### src/rtl/fb_pkg.sv
// -----------------------------------------------------------------------------
// fb_pkg
// Shared definitions for the framebuffer rectangle-fill controller:
//   - fill engine state encoding
//   - configuration register offsets and CTRL bit positions
//   - default framebuffer geometry
//   - pixel (x, y) to framebuffer byte address packing
// -----------------------------------------------------------------------------
package fb_pkg;

    localparam int H_MAX_DEFAULT = 640;
    localparam int V_MAX_DEFAULT = 480;

    // Configuration register offsets (cfg_addr)
    localparam logic [1:0] REG_P0    = 2'd0;
    localparam logic [1:0] REG_P1    = 2'd1;
    localparam logic [1:0] REG_COLOR = 2'd2;
    localparam logic [1:0] REG_CTRL  = 2'd3;

    // CTRL register bit positions
    localparam int CTRL_START = 0;
    localparam int CTRL_ABORT = 1;

    typedef enum logic [1:0] {
        IDLE = 2'd0,
        FILL = 2'd1,
        DONE = 2'd2
    } fill_state_t;

    // Pixel index lives in byte-address bits [19:1]: x above y, halfword aligned.
    function automatic logic [31:0] fb_pixel_addr(input logic [9:0] x, input logic [8:0] y);
        return {12'b0, x, y, 1'b0};
    endfunction

endpackage

### src/rtl/fb_rr_arbiter.sv
// -----------------------------------------------------------------------------
// fb_rr_arbiter
// Two-requester round-robin arbiter for the shared framebuffer port.
//   clock, reset : clock and asynchronous active-high reset
//   req[1:0]     : requests (bit 0 = CPU, bit 1 = fill engine)
//   gnt[1:0]     : one-hot grant, same bit order as req
// A lone requester is always granted. When both request, the one that did not
// win the previous contended cycle is granted; the CPU wins first after reset.
// -----------------------------------------------------------------------------
module fb_rr_arbiter (
    input  logic       clock,
    input  logic       reset,
    input  logic [1:0] req,
    output logic [1:0] gnt
);

    // Requester favoured in the next contended cycle: 0 = CPU, 1 = engine.
    logic prio;

    always_comb begin
        // NOTE: assign a default first so every path drives gnt and no latch is inferred.
        gnt = 2'b00;
        case (req)
            2'b01:   gnt = 2'b01;
            2'b10:   gnt = 2'b10;
            2'b11:   gnt = prio ? 2'b10 : 2'b01;
            default: gnt = 2'b00;
        endcase
    end

    // The pointer only moves on contention, so uncontended traffic cannot
    // steal the next turn from the other requester.
    always_ff @(posedge clock or posedge reset) begin
        // NOTE: sequential state uses non-blocking assignments so every flop samples pre-edge values.
        if (reset) begin
            prio <= 1'b0;
        end else if (req == 2'b11) begin
            prio <= ~prio;
        end
    end

endmodule

### src/rtl/fb_fill_ctrl.sv
// -----------------------------------------------------------------------------
// fb_fill_ctrl
// Rectangle fill engine sharing a framebuffer write port with a CPU.
//   clock, reset          : clock and asynchronous active-high reset
//   cpu_sel/we/addr/din   : CPU framebuffer access, passed straight to fb_*
//   cpu_ready             : CPU write accepted this cycle
//   cfg_we/addr/din       : register writes (P0, P1, COLOR, CTRL)
//   fb_sel/we/addr/din    : framebuffer port
//   busy                  : fill in progress (FILL or DONE)
//   done_irq              : one-cycle pulse when a fill completes
// The engine writes every pixel of the rectangle P0..P1 inclusive, x outer
// loop, y inner loop, one pixel per cycle in which it holds the port.
// -----------------------------------------------------------------------------
module fb_fill_ctrl
    import fb_pkg::*;
#(
    parameter int H_MAX = H_MAX_DEFAULT,
    parameter int V_MAX = V_MAX_DEFAULT
) (
    input  logic        clock,
    input  logic        reset,
    input  logic        cpu_sel,
    input  logic        cpu_we,
    input  logic [31:0] cpu_addr,
    input  logic [31:0] cpu_din,
    output logic        cpu_ready,
    input  logic        cfg_we,
    input  logic [1:0]  cfg_addr,
    input  logic [31:0] cfg_din,
    output logic        fb_sel,
    output logic        fb_we,
    output logic [31:0] fb_addr,
    output logic [31:0] fb_din,
    output logic        busy,
    output logic        done_irq
);

    localparam logic [9:0] X_LIM = 10'(H_MAX - 1);
    localparam logic [9:0] Y_LIM = 10'(V_MAX - 1);

    fill_state_t state, state_next;

    logic [9:0]  x0, x1, x_cnt;
    logic [8:0]  y0, y1, y_cnt;
    logic [11:0] color;

    logic [9:0]  cfg_x;
    logic [9:0]  cfg_y_raw;
    logic [8:0]  cfg_y;
    logic        ctrl_wr, start_req, abort_req;
    logic        rect_empty, last_pixel;
    logic        cpu_req, eng_req, eng_gnt;
    logic [1:0]  gnt;

    // Only a subset of cfg_din carries register fields.
    logic unused_cfg_bits;
    assign unused_cfg_bits = &{1'b0, cfg_din[31:26], cfg_din[15:12]};

    // Coordinates saturate at the screen edge as they are written. y is read
    // as a 10-bit value so over-range writes such as 600 saturate rather than wrap.
    assign cfg_y_raw = cfg_din[25:16];
    assign cfg_x     = (cfg_din[9:0] > X_LIM) ? X_LIM : cfg_din[9:0];
    assign cfg_y     = (cfg_y_raw > Y_LIM) ? Y_LIM[8:0] : cfg_y_raw[8:0];

    assign ctrl_wr    = cfg_we && (cfg_addr == REG_CTRL);
    assign start_req  = ctrl_wr && cfg_din[CTRL_START] && (state == IDLE);
    assign abort_req  = ctrl_wr && cfg_din[CTRL_ABORT];
    assign rect_empty = (x1 < x0) || (y1 < y0);
    assign last_pixel = (x_cnt == x1) && (y_cnt == y1);

    assign busy     = (state != IDLE);
    assign done_irq = (state == DONE);

    // ------------------------------------------------------------------
    // Port arbitration
    // ------------------------------------------------------------------
    assign cpu_req = cpu_sel && cpu_we;
    assign eng_req = (state == FILL);

    fb_rr_arbiter u_arb (
        .clock (clock),
        .reset (reset),
        .req   ({eng_req, cpu_req}),
        .gnt   (gnt)
    );

    assign eng_gnt   = gnt[1];
    // The CPU is only held off when the engine wins a contended cycle.
    assign cpu_ready = gnt[0] || !cpu_req;

    // CPU traffic passes straight through; the engine's address and data come
    // from the scan counters and COLOR register.
    always_comb begin
        fb_sel  = cpu_sel;
        fb_we   = cpu_we;
        fb_addr = cpu_addr;
        fb_din  = cpu_din;
        if (eng_gnt) begin
            fb_sel  = 1'b1;
            fb_we   = 1'b1;
            fb_addr = fb_pixel_addr(x_cnt, y_cnt);
            fb_din  = {20'b0, color};
        end
    end

    // ------------------------------------------------------------------
    // Configuration registers: frozen while a fill is in progress
    // ------------------------------------------------------------------
    always_ff @(posedge clock or posedge reset) begin
        if (reset) begin
            x0    <= '0;
            y0    <= '0;
            x1    <= '0;
            y1    <= '0;
            color <= '0;
        end else if (cfg_we && (state == IDLE)) begin
            case (cfg_addr)
                REG_P0: begin
                    x0 <= cfg_x;
                    y0 <= cfg_y;
                end
                REG_P1: begin
                    x1 <= cfg_x;
                    y1 <= cfg_y;
                end
                REG_COLOR: color <= cfg_din[11:0];
                default: ;
            endcase
        end
    end

    // ------------------------------------------------------------------
    // Fill FSM
    // ------------------------------------------------------------------
    always_ff @(posedge clock or posedge reset) begin
        if (reset) begin
            state <= IDLE;
        end else begin
            state <= state_next;
        end
    end

    always_comb begin
        state_next = state;
        case (state)
            IDLE: begin
                if (start_req) begin
                    state_next = rect_empty ? DONE : FILL;
                end
            end
            FILL: begin
                // Abort beats completion: an aborted fill never raises done_irq.
                if (abort_req) begin
                    state_next = IDLE;
                end else if (eng_gnt && last_pixel) begin
                    state_next = DONE;
                end
            end
            DONE:    state_next = IDLE;
            default: state_next = IDLE;
        endcase
    end

    // Scan counters: loaded on start, stepped only when the engine owns the port.
    // x_cnt steps past x1 after the last pixel; the FSM has left FILL by then.
    always_ff @(posedge clock or posedge reset) begin
        if (reset) begin
            x_cnt <= '0;
            y_cnt <= '0;
        end else if (start_req) begin
            x_cnt <= x0;
            y_cnt <= y0;
        end else if (eng_req && eng_gnt) begin
            if (y_cnt == y1) begin
                y_cnt <= y0;
                x_cnt <= x_cnt + 10'd1;
            end else begin
                y_cnt <= y_cnt + 9'd1;
            end
        end
    end

endmodule

### config.mk
export PLATFORM = ihp-sg13g2
export DESIGN_NAME = fb_fill_ctrl
export DESIGN_NICKNAME = d
export VERILOG_FILES = /design/src/rtl/fb_pkg.sv /design/src/rtl/fb_rr_arbiter.sv /design/src/rtl/fb_fill_ctrl.sv
export SDC_FILE = /design/constraint.sdc
export NUM_CORES = 1
export LEC_CHECK = 0
export ABC_AREA = 1
export BUFFER_PORTS_ARGS = -buffer_cell sg13g2_buf_2
export CORE_MARGIN = 20
export CORE_UTILIZATION = 49
export DETAILED_ROUTE_END_ITERATION = 10
export PLACE_DENSITY = 0.78
export SETUP_SLACK_MARGIN = 0.5
export SYNTH_ARGS = -nofsm -noshare
export SYNTH_HDL_FRONTEND = slang
export SYNTH_SLANG_ARGS = --single-unit
export TNS_END_PERCENT = 50
### constraint.sdc
create_clock -name clock -period 3.2 [get_ports clock]
set_input_delay 0 -clock clock [delete_from_list [all_inputs] [get_ports clock]]
set_output_delay 0 -clock clock [all_outputs]
set_load 0.01 [all_outputs]
* Word-level counts from Yosys, hierarchy flattened
Cells that the tools add are included.
** Storage, ports and cells
- Output and inout bits :: 69
- Bits of input ports :: 103
- Register bits after elaboration :: 72
- Logic and storage cells :: 69
** Cells by class
- Muxes and demuxes :: 19
- Add/subtract/negate cells :: 2
- Equal/unequal tests :: 12
- Reductions and logical operators :: 22
- Bitwise logic cells :: 1
- $lt $le $gt $ge :: 4
** Operators with widths (number)
- 32-bit 2-to-1 mux :: 2
- 10-bit 2-to-1 mux :: 4
- 9-bit 2-to-1 mux :: 4
- 10-bit by 1-bit adder with 10-bit output, second input constant :: 1
- 10-bit equality test :: 1
- 2-bit equality test, second input constant :: 5
- 10-bit > comparator, second input constant :: 1
- 10-bit by 9-bit > comparator with 1-bit output, second input constant :: 1
- 10-bit < comparator :: 1
- 2-bit 2-to-1 mux :: 5
- 2-bit AND reduction :: 5
- 9-bit by 1-bit adder with 9-bit output, second input constant :: 1
- 9-bit equality test :: 1
- 1-bit logical AND :: 9
- 9-bit < comparator :: 1
- 2-bit by 1-bit equality test with 1-bit output, second input constant :: 3
- 2-bit one-hot mux with 3 select lines :: 1
- 2-bit nonzero test :: 3
- 2-bit logical NOT :: 2
- 2-bit one-hot mux with 2 select lines :: 1
- 3-bit by 2-bit != test with 1-bit output, second input constant :: 1
- 1-bit logical OR :: 2
- 1-bit 2-to-1 mux :: 2
- 2-bit != test, second input constant :: 1
- other kinds (2) :: 2

* Logic depth before layout (Yosys ltp)
Gate-level depths: netlist (run 1).
- Word-level depth :: 7
- Gate-level depth with buffers :: 15
- Mapped depth without buffers :: 15

* Cells and area by module
From an unflattened synthesis (run 1), not the netlist that was laid out.
** Second synthesis, totals
- Cells, all modules :: 559
- Area, all modules :: 7871.9 um^2
** By module, submodules not included
- fb_fill_ctrl :: cells an instance 548, seq. area each 3478.2 um^2, area each 7739.4 um^2, times used 1
- fb_rr_arbiter :: cells an instance 11, seq. area each 49.0 um^2, area each 132.5 um^2, times used 1

* Worst setup path before layout (run 1)
No wires, ideal clock.
- Path kind :: register to register
- Start point :: register x_cnt[0]
- End point :: register x_cnt[9]
- Cell stages (with the launch flop) :: 13
- Data required time :: 3.073 ns
- Clock period less this slack :: 1.098 ns
- Setup time :: 0.127 ns
- Slack :: 2.102 ns
- Buffers on the path :: 0
- Data arrival time :: 0.971 ns
- Cell sequence :: dfrbpq_1 -> nand2_2 -> nor2_2 -> nand2_2 -> nor2_1 -> nand2_1 -> nor2_2 -> nand2_2 -> nor2_1 -> inv_1 -> a21oi_1 -> inv_1 -> a22oi_1
** On the way
- Word-level cells in the longest chain between the ends :: 4
** Ends and longest elaborated chain
- from (decl) :: line fb_fill_ctrl.sv:43 : logic [9:0] x0, x1, x_cnt;
- from (signal assigned) :: line fb_fill_ctrl.sv:176 : x_cnt <= x_cnt + 10'd1;
- 10-bit by 1-bit adder with 10-bit output :: line fb_fill_ctrl.sv:176
- 10-bit 2-to-1 mux :: line fb_fill_ctrl.sv:174 : if (y_cnt == y1) begin
- 10-bit 2-to-1 mux :: line fb_fill_ctrl.sv:173 : end else if (eng_req && eng_gnt) begin
- 10-bit 2-to-1 mux :: line fb_fill_ctrl.sv:170 : end else if (start_req) begin
No other way between the ends. The select of a mux whose other input is x is not followed.
A chain may end at the register's enable or synchronous reset.

* Final worst setup path (run 1)
- Start point :: register state[1]
- End point :: output port fb_din[3]
** On the way
- Word-level cells in the longest chain between the ends :: 4
- Elaborated cells on any way between the ends :: 6
- Those cells by class :: eq/ne: 4; mux: 2
** Ends and longest elaborated chain
- from (decl) :: line fb_fill_ctrl.sv:41 : fill_state_t state, state_next;
- from (signal assigned) :: line fb_fill_ctrl.sv:139 : state <= state_next;
- 2-bit by 1-bit equality test with 1-bit output * :: line fb_fill_ctrl.sv:78 : assign eng_req = (state == FILL);
- 2-bit equality test / 2-bit by 1-bit equality test with 1-bit output (equally long branches) :: line fb_rr_arbiter.sv:23 : case (req)
- 2-bit one-hot mux with 3 select lines * :: line fb_rr_arbiter.sv:23
- 32-bit 2-to-1 mux * :: line fb_fill_ctrl.sv:98 : if (eng_gnt) begin
- to (decl) :: line fb_fill_ctrl.sv:33 : output logic [31:0] fb_din,
Every way passes the cells marked *; elsewhere a longest branch is shown, timed or not.

==> summary.txt, run 1 <==
TritonCTS clock tree: done
Pin count of the biggest net entering global routing: 17
Setup bufs post-CTS: 0
Starting DRT DRC Count: 246
Core Region: 0.0153 sq mm
Nature of the critical path startpoint: flip-flop
Synth top area share: 0.445
WL final: 19400 um
CTS clk-pin slew, worst paths: 0.03 ns
Worst-Margin Slew: 0.317 ns
Worst-skew pair later-pin latency: 0.33 ns
Final setup viols: 0
Final Skew: 0.00356 ns
First-pass GRT wire length: 30400 um
Reg2Reg Launch Point: state[0]
Wire length per cell: 24.4 um
Syn Area/Cell: 13.9 sq um
Final Hold Fails: 0
Vias after detailed routing: 4491
Ranking of synthesized cells by area: dfrbpq_1 45%, o21ai_1 9.5%, nand2_1 9.3%
Metal4 wire len: 468 um
Cell taking the most area after synthesis: dfrbpq_1
Cell row count: 32
Taps Inserted: 0
DR WL Metal3: 9640 um
Initial Util: 0.517
Nets: 895
Failing checks: max-fanout violations
Post-CTS Resized: 0
Fin crit share: 0.534
Synth-to-layout area growth: 30.1%
Post-DRT Antenna Nets: 0
Post-synthesis sequential area ratio: 0.445
Slew HR: 0.874
Die Width: 167 um
Vias in the first global route: 4636
Cell area after synthesis: 0.00793 sq mm
Antenna diodes: 0
VDD IR-drop max: 13300 uV
DRT Metal2 WL: 9310 um
Fillers: 768
Yosys reg bits: 72
Hpwl dp: 15800 um
CP arrival: 1.71 ns
Slew Viols, Final: 0
PortBufs: 161
Tmin final: 1.71 ns
Req. time, crit path: 3.20 ns
Syn nets: 674
CP Class: flip-flop to primary output
Post-synth top flop: dfrbpq_1
PwrDens: 364 mW/mm^2
Total Power: 3750 uW
Synthesis Warnings: 1
Max Clock Freq: 0.585 GHz
Root buf cell: buf_4
Vias per cell: 5.63
Placer Congestion: 0.628
Max capacitance violation total: 0
CTS buffer count: 17
Netlist cell types: 33
CTS Sinks: 72
Cells after synthesis: 571
Lkg Pwr: 0.386 uW
Total negative slack: 0 ns
Outcome: finished, violations left
Grt ovf: 0
CTS H-Tree Depth: 4
# IOs: 172
Crit path max fanout: 8
Tightest Hold Check Type: input pin to async pin
Max-fanout violation count: 1
All-Layer GR Usage: 0.0932
Initial antenna violation count: 0
Nature of the critical path endpoint: primary output
Worst setup startpoint: state[1]
Detailed Routing Iterations Pass 1: 4
Share of layout cells above drive strength 1: 0.252
RSZ-0062 raised after global routing: false
Longest Clk Path Bufs: 2
Die area: 0.0279 sq mm
Highest metal used: Metal5
DRC errors left: 0
Die Y: 167 um
-- state kept, by name, indices dropped and copies added (netlist names) --
register and flops:
color 12, state 2, u_arb.prio 1, x0 10, x1 10, x_cnt 10, y0 9, y1 9
y_cnt 9
-- path summary, 6_finish.rpt --
check | end | slack (ns) | cells after the start
min in group clock | color[1] | 0.07 | 5
min reg2reg | color[9] | 0.29 | 2
max | fb_din[3] | 1.49 | 9
max in group asynchronous | x1[2] | 2.22 | 6
min | color[11] | 0.009 | 2
max reg2reg | y0[6] | 1.50 | 9
-- placed cells by master (no fill, tap or decap), types with 5 or more instances in the layout --
| cell | count |
|---|---|
| inv_1 | 87 |
| buf_2 | 161 |
| o21ai_1 | 83 |
| nand2_1 | 102 |
| nand2b_1 | 5 |
| nand3_1 | 9 |
| nor3_1 | 5 |
| xnor2_1 | 7 |
| nand2_2 | 7 |
| nor2b_1 | 34 |
| dlygate4sd3_1 | 28 |
| nor2_1 | 40 |
| a22oi_1 | 20 |
| dfrbpq_1 | 72 |
| mux2_1 | 18 |
| a21oi_1 | 25 |
| buf_8 | 16 |
| a21o_1 | 5 |
| xor2_1 | 7 |
| buf_1 | 39 |
-- worst max-delay path, stage by stage, from the launching register on --
cell and delay [ns]:
dfrbpq_1 0.18, inv_1 0.05, nand2_2 0.07, inv_1 0.04
nand2_1 0.07, buf_1 0.17, buf_1 0.23, buf_1 0.27
mux2_1 0.21, buf_2 0.09
-- cells by family (layout without fill, tap and decap cells) --
logic type	Yosys count	in the layout	share of synthesized area
AO/OA/AOI/OAI	136	136	0.165
XOR/XNOR	14	14	0.0256
buffers and inverters	111	338	0.0966
flip-flops	72	72	0.445
multiplexers	18	18	0.0412
AND/OR/NAND/NOR	220	220	0.227
-- through the flow --
step           worst slack, ns  cells  cell area [sq um]   util  hold WS [ns]
2_1_floorplan             1.74    571               7930      -        0.0725
3_3_place_gp              1.63    745               9420  0.614         0.176
3_5_place_dp              1.56    745               9420  0.614         0.188
4_1_cts                   1.44    798              10300  0.673       0.00766
5_1_grt                   1.32    798              10300  0.673       0.00770
6_report                  1.49    798              10300  0.673       0.00876
-- layout make-up --
cell class	count	area (sq um)	share of cell area
Multi-Input combinational cell	388	3630	0.352
Sequential cell	72	3530	0.342
Timing Repair Buffer	228	2200	0.213
Inverter	85	515	0.0500
Clock buffer	17	392	0.0380
Clock inverter	8	43.5	0.00422
-- where the power goes --
part | internal [uW] | switching, uW
Clock | 383 | 239
Combinational | 522 | 649
Sequential | 1750 | 212
Total | 2650 | 1100
-- synthesized netlist by cell type (3+ instances only) --
cell type	number
nand2_1	102
o21ai_1	83
inv_1	79
dfrbpq_1	72
nor2_1	40
nor2b_1	34
a21oi_1	25
a22oi_1	20
mux2_1	18
buf_1	14
nand3_1	9
buf_2	8
nand2_2	7
xnor2_1	7
xor2_1	7
a21o_1	5
nand2b_1	5
nor3_1	5
inv_4	4
nor2_2	4
a21oi_2	3
nand4_1	3
nor4_1	3
-- per-layer routing --
metal / GRT usage / vias to the layer above
Metal5: 0 / -
Metal1: - / 2348
Metal4: 0 / 3
Metal2: 0.217 / 2035
Metal3: 0.162 / 105
-- timing repair --
| action | CTS | global route |
|---|---|---|
| hold buffers | 28 | 0 |
| endpoints found under the setup margin | 0 | 0 |
| hold endpoints to repair | 52 | 0 |
Note: power is estimated with default switching activity, not from simulation.
==> run 2, diff against run 1 <==
clock period = 1.6 ns   (was 3.2 ns; I/O delays follow)
==> summary.txt, run 2 (synthesized netlist as in run 1, its figures left out) <==
First-pass GRT wire length: 31500 um (+3.8%)
Commonest non-fill, non-tap cell in the layout: buf_2
Initial Util: 0.517 (unchanged)
Wire length per cell: 25.3 um (+3.8%)
Synth-to-layout area growth: 44.8%
Place WS: 0.191 ns (-1.37 ns)
Fin crit share: 0.855
Share of layout cells above drive strength 1: 0.331 (+0.0791)
Die area: 0.0279 sq mm (unchanged)
Vias per cell: 5.71 (+1.5%)
Starting DRT DRC Count: 275 (+12%)
Nets: 952 (+6.4%)
Flop2flop setup slack: 0.23 ns (-1.27 ns)
Vias in the first global route: 4693 (+1.2%)
WL final: 21600 um (+11%)
Post-DRT Antenna Nets: 0 (unchanged)
FF-to-FF End: x_cnt[9]
Nature of the critical path startpoint: flip-flop
CP Class: flip-flop to flip-flop
Antenna diodes: 0 (unchanged)
PwrDens: 701 mW/mm^2 (+92%)
Total negative slack: 0 ns (unchanged)
CTS Sinks: 72 (unchanged)
Max capacitance violation total: 0 (unchanged)
VDD IR-drop max: 10300 uV (-23%)
CTS buffer count: 17 (unchanged)
Tightest Hold Check Type: input pin to flip-flop
Req. time, crit path: 1.80 ns (-1.40 ns)
Pin count of the biggest net entering global routing: 17 (unchanged)
Metal4 wire len: 1420 um (+200%)
Grt ovf: 0 (unchanged)
Die Y: 167 um (unchanged)
Nature of the critical path endpoint: flip-flop
Longest Clk Path Bufs: 2 (unchanged)
Taps Inserted: 0 (unchanged)
Worst-skew pair later-pin latency: 0.34 ns (about the same)
All-Layer GR Usage: 0.0982 (+0.00502)
PnR worst setup slack: 0.232 ns (-1.26 ns)
Failing checks: max-fanout violations
CTS H-Tree Depth: 4 (unchanged)
Initial antenna violation count: 0 (unchanged)
Worst-Margin Slew: 0.328 ns (+0.0110 ns)
Vias after detailed routing: 4886 (+8.8%)
Max reg flops: 12 (unchanged)
PortBufs: 161 (unchanged)
TritonCTS clock tree: done
Cell depth of the worst flop-to-flop path: 12 (+3)
Slew Viols, Final: 0 (unchanged)
Max-fanout violation count: 1 (unchanged)
CP arrival: 1.57 ns (-0.14 ns)
# IOs: 172 (unchanged)
DRC errors left: 0 (unchanged)
HP Start: cfg_we
Cell row count: 32 (unchanged)
Root buf cell: buf_4
Final setup viols: 0 (unchanged)
DRT Metal2 WL: 10200 um (+9.5%)
Hold-critical path depth: 5
Detailed Routing Iterations Pass 1: 5 (+1)
RSZ-0062 raised after global routing: true
Max Clock Freq: 0.731 GHz
DR WL Metal3: 10000 um (+3.8%)
Outcome: finished, violations left
Reg2Reg Launch Point: x_cnt[0]
Hpwl dp: 15900 um (+0.92%)
Final Skew: 0.00513 ns (+0.00157 ns)
Hold EP: color[11]
Slew HR: 0.869 (-0.00440)
Lkg Pwr: 0.349 uW (-9.6%)
CTS clk-pin slew, worst paths: 0.03 ns (about the same)
Largest register by flop count: color
Final Hold Fails: 0 (unchanged)
Tmin final: 1.37 ns
Core Region: 0.0153 sq mm (unchanged)
Die Width: 167 um (unchanged)
Most frequent cells in the layout: 168 x buf_2, 99 x nand2_1, 83 x o21ai_1
Total Power: 8040 uW (+110%)
Crit path max fanout: 3 (-5)
Placer Congestion: 0.626 (-0.30%)
-- run 2: cell types whose count changed in the layout (fill, tap and decap cells not counted), moves of 8 or more --
cell,before,now
buf_1,39,59
a21oi_2,3,11
a21oi_1,25,17
dfrbpq_1,72,59
nor2_1,40,30
buf_8,16,35
nor2_2,4,14
dfrbpq_2,0,13
-- run 2: what timing repair did --
item	in CTS	in global routing
resized for setup	71	51
pin swaps	13	21
setup endpoints to repair	133	135
endpoints found under the hold margin	52	1
hold buffers	26	2
setup buffers	26	22
-- run 2: report_power, final --
part | internal [uW] | switching [uW]
Clock | 768 | 494
Combinational | 1370 | 1460
Sequential | 3520 | 424
-- run 2: cell type report --
class / instances / area, sq um
clock inverters: 8 / 43.5
flip-flops and latches: 72 / 3550
inverters: 85 / 537
multi-input cells: 388 / 3750
clock buffers: 17 / 392
repair buffers: 285 / 3200
fillers: 642 / 3850
-- run 2: worst max path at each step --
stage / slack [ns] / from / end / depth (start not counted)
6_report: 0.23 / x_cnt[0] / x_cnt[9] / 12
5_1_grt: 0.15 / x_cnt[0] / x_cnt[9] / 12
4_1_cts: 0.32 / y1[1] / x_cnt[0] / 11
3_5_place_dp: 0.19 / state[0] / x_cnt[8] / 8
3_3_place_gp: 0.25 / y_cnt[0] / x_cnt[8] / 9
2_1_floorplan: 0.50 / x_cnt[0] / x_cnt[9] / 12
-- run 2: routing by layer --
metal | GRT usage | vias up | share of wire
Metal4 | 0.00208 | 4 | 0.066
Metal1 | - | 2475 | -
Metal5 | 0 | - | 0.00069
Metal2 | 0.234 | 2149 | 0.47
Metal3 | 0.164 | 258 | 0.46
-- run 2: through the flow --
stage	utilization	instance area, sq um	hold slack (ns)	instances
after floorplan	-	7930	0.0725	571
after global placement	0.621	9530	0.180	754
after detailed placement	0.621	9530	0.186	754
after CTS	0.720	11000	0.00810	831
after global routing	0.749	11500	0.0338	855
final	0.749	11500	0.0377	855
-- run 2: critical path, stage by stage, from the launching register on --
cell and delay, ns:
dfrbpq_1 0.23, nand2_2 0.10, nor2_2 0.10, nand2_2 0.08, nor2_2 0.09, nand2_2 0.09
nor2_2 0.08, nand2_2 0.08, nor2_1 0.10, inv_1 0.08, a21oi_2 0.09, inv_1 0.04
a22oi_1 0.08
==> run 3, diff against run 2 <==
ABC_AREA = 0   (was 1)
PLACE_DENSITY = 0.79   (was 0.78)
==> summary.txt, run 3 <==
Top Usage Layer GRT: Metal2
Post-synth top flop: dfrbpq_1
Tightest Hold Check Type: input pin to flip-flop
Vias per cell: 5.76 (+0.87%)
Core Region: 0.0152 sq mm (-0.76%)
CP arrival: 1.67 ns (+0.10 ns)
Fin area: 0.0114 sq mm (-0.27%)
Cell area after synthesis: 0.00779 sq mm (-1.7%)
Max Clock Freq: 0.682 GHz (-6.7%)
Cells after synthesis: 495 (-13%)
Commonest non-fill, non-tap cell in the layout: buf_2
Detailed Routing Iterations Pass 1: 4 (-1)
Final Hold Fails: 0 (unchanged)
CP Class: flip-flop to flip-flop
Post-layout util: 0.752 (+0.00369)
Post-synthesis sequential area ratio: 0.453 (+0.00754)
Tmin final: 1.47 ns (+0.0983 ns)
RSZ-0062 raised after global routing: true
Post-DRT Antenna Nets: 0 (unchanged)
Worst-Margin Slew: 0.298 ns (-0.0297 ns)
Yosys reg bits: 72 (unchanged)
Final Skew: 0.00545 ns (+0.000318 ns)
Placement Cell Area: 0.00939 sq mm (-1.5%)
Nature of the critical path startpoint: flip-flop
Hpwl dp: 14900 um (-6.4%)
CTS buffer count: 17 (unchanged)
Longest Clk Path Bufs: 2 (unchanged)
Failing checks: max-fanout violations
Wire length per cell: 27.0 um (+6.8%)
Max-fanout violation count: 1 (unchanged)
Taps Inserted: 0 (unchanged)
Vias in the first global route: 4444 (-5.3%)
DRC errors left: 0 (unchanged)
WL final: 21000 um (-2.9%)
Final setup viols: 0 (unchanged)
CTS H-Tree Depth: 4 (unchanged)
Worst-skew pair later-pin latency: 0.33 ns (about the same)
Synth top area share: 0.453 (+0.00754)
Starting DRT DRC Count: 217 (-21%)
Max reg flops: 12 (unchanged)
Metal4 GRT Util: 0.000650 (-0.00143)
Initial antenna violation count: 0 (unchanged)
TritonCTS clock tree: done
Placer Congestion: 0.658 (+5.0%)
Synth-to-layout area growth: 46.8%
Metal3 GRT Util: 0.160 (-0.00423)
GR Metal2 Demand/Resource: 0.237 (+0.00279)
VDD IR-drop max: 15600 uV (+52%)
Cell taking the most area after synthesis: dfrbpq_1
CTS Sinks: 72 (unchanged)
All-Layer GR Usage: 0.0973 (-0.000921)
Ranking of synthesized cells by area: dfrbpq_1 45%, mux2_1 9.8%, xnor2_1 4.8%
Cell row count: 32 (unchanged)
First-pass GRT wire length: 31000 um (-1.5%)
Fillers: 601 (-6.4%)
Vias after detailed routing: 4479 (-8.3%)
PwrDens: 617 mW/mm^2 (-12%)
Syn nets: 598 (-11%)
Root buf cell: buf_4
Die Y: 166 um (-0.64%)
PortBufs: 161 (unchanged)
Die Width: 166 um (-0.64%)
# IOs: 172 (unchanged)
Die area: 0.0276 sq mm (-1.3%)
Share of layout cells above drive strength 1: 0.317 (-0.0144)
Slew Viols, Final: 0 (unchanged)
Worst setup startpoint: y_cnt[3]
Reg2Reg Launch Point: y_cnt[3]
Max capacitance violation total: 0 (unchanged)
Antenna diodes: 0 (unchanged)
Largest register by flop count: color
Fin crit share: 0.916 (+0.0615)
Pin count of the biggest net entering global routing: 17 (unchanged)
Most frequent cells in the layout: 174 x buf_2, 65 x dfrbpq_1, 64 x buf_1
Syn Area/Cell: 15.7 sq um (+13%)
Netlist cell types: 29 (-12%)
Slew HR: 0.881 (+0.0118)
Post-synth top cells: 72 x dfrbpq_1, 46 x nor2_1, 44 x nand2_1
HP Start: cfg_addr[1]
Synthesis Warnings: 1 (unchanged)
Lkg Pwr: 0.349 uW (about the same)
CTS clk-pin slew, worst paths: 0.03 ns (about the same)
Nets: 874 (-8.2%)
Grt ovf: 0 (unchanged)
Initial Util: 0.512 (-0.00476)
Outcome: finished, violations left
Req. time, crit path: 1.80 ns (about the same)
Nature of the critical path endpoint: flip-flop
Cell with the most instances after synthesis: dfrbpq_1
Crit path max fanout: 3 (unchanged)
run 3: cell count changes after synthesis, moves of 19 or more:
cell     previous run  this run
xnor2_1             7        26
mux2_1             18        42
and2_1              1        37
nand2_1           102        44
inv_1              79        24
o21ai_1            83        41
run 3: through the flow:
| stage | worst slack (ns) | setup TNS, ns | hold slack, ns | instances | total power (uW) |
|---|---|---|---|---|---|
| floorplan | 0.106 | 0 | 0.0485 | 495 | 4650 |
| global placement | 0.0258 | 0 | 0.192 | 675 | 5190 |
| detailed placement | 0.0118 | 0 | 0.196 | 675 | 5260 |
| CTS | 0.176 | 0 | 0.00772 | 757 | 6890 |
| global route | -0.000927 | -0.000927 | 0.0107 | 777 | 7390 |
| finish | 0.134 | 0 | 0.0298 | 777 | 7060 |
run 3: worst max-delay path, stage by stage, from the launching register on:
cell      delay [ns]
dfrbpq_2        0.19
xnor2_1         0.11
nand4_1         0.19
nor4_2          0.21
nand4_1         0.19
buf_2           0.14
nor4_2          0.12
xnor2_1         0.12
a21oi_1         0.08
run 3: report_power, final:
part	internal, uW	switching [uW]
logic	1230	983
registers	3190	398
clock network	767	492
run 3: path summary, 6_finish.rpt:
path	to	slack (ns)	cells after the start
max in group asynchronous	x0[6]	0.73	5
worst max register to register	x_cnt[8]	0.13	8
worst max-delay path	x_cnt[8]	0.13	8
worst min-delay path	x0[8]	0.03	4
min in group asynchronous	y1[7]	0.30	3
worst min register to register	u_arb.prio	0.30	1
run 3: routing by layer:
metal,wire [um],up-vias
Metal1,-,2295
Metal2,10600,2064
Metal3,9720,115
Metal4,659,5
Metal5,39,-
run 3: logic make-up after synthesis:
| family | after synthesis | share of synthesized area |
|---|---|---|
| xor+xnor | 30 | 0.0559 |
| buf+inv | 57 | 0.0494 |
| mux | 42 | 0.0978 |
| simple gates | 202 | 0.230 |
| flops | 72 | 0.453 |
| compound gates | 92 | 0.115 |
run 3: final cells by class:
cell class | count | area (sq um) | share of cell area
multi-input combinational | 366 | 3960 | 0.346
sequential | 72 | 3540 | 0.309
timing repair buffer | 290 | 3370 | 0.295
clock buffer | 17 | 392 | 0.0342
inverter | 24 | 132 | 0.0116
clock inverter | 8 | 43.5 | 0.00381
run 3: what timing repair did:
action,CTS,global route
resized for setup,64,39
hold endpoints to repair,55,2
pin swaps,35,26
hold buffers,27,1
setup buffers,30,19
setup endpoints to repair,125,132
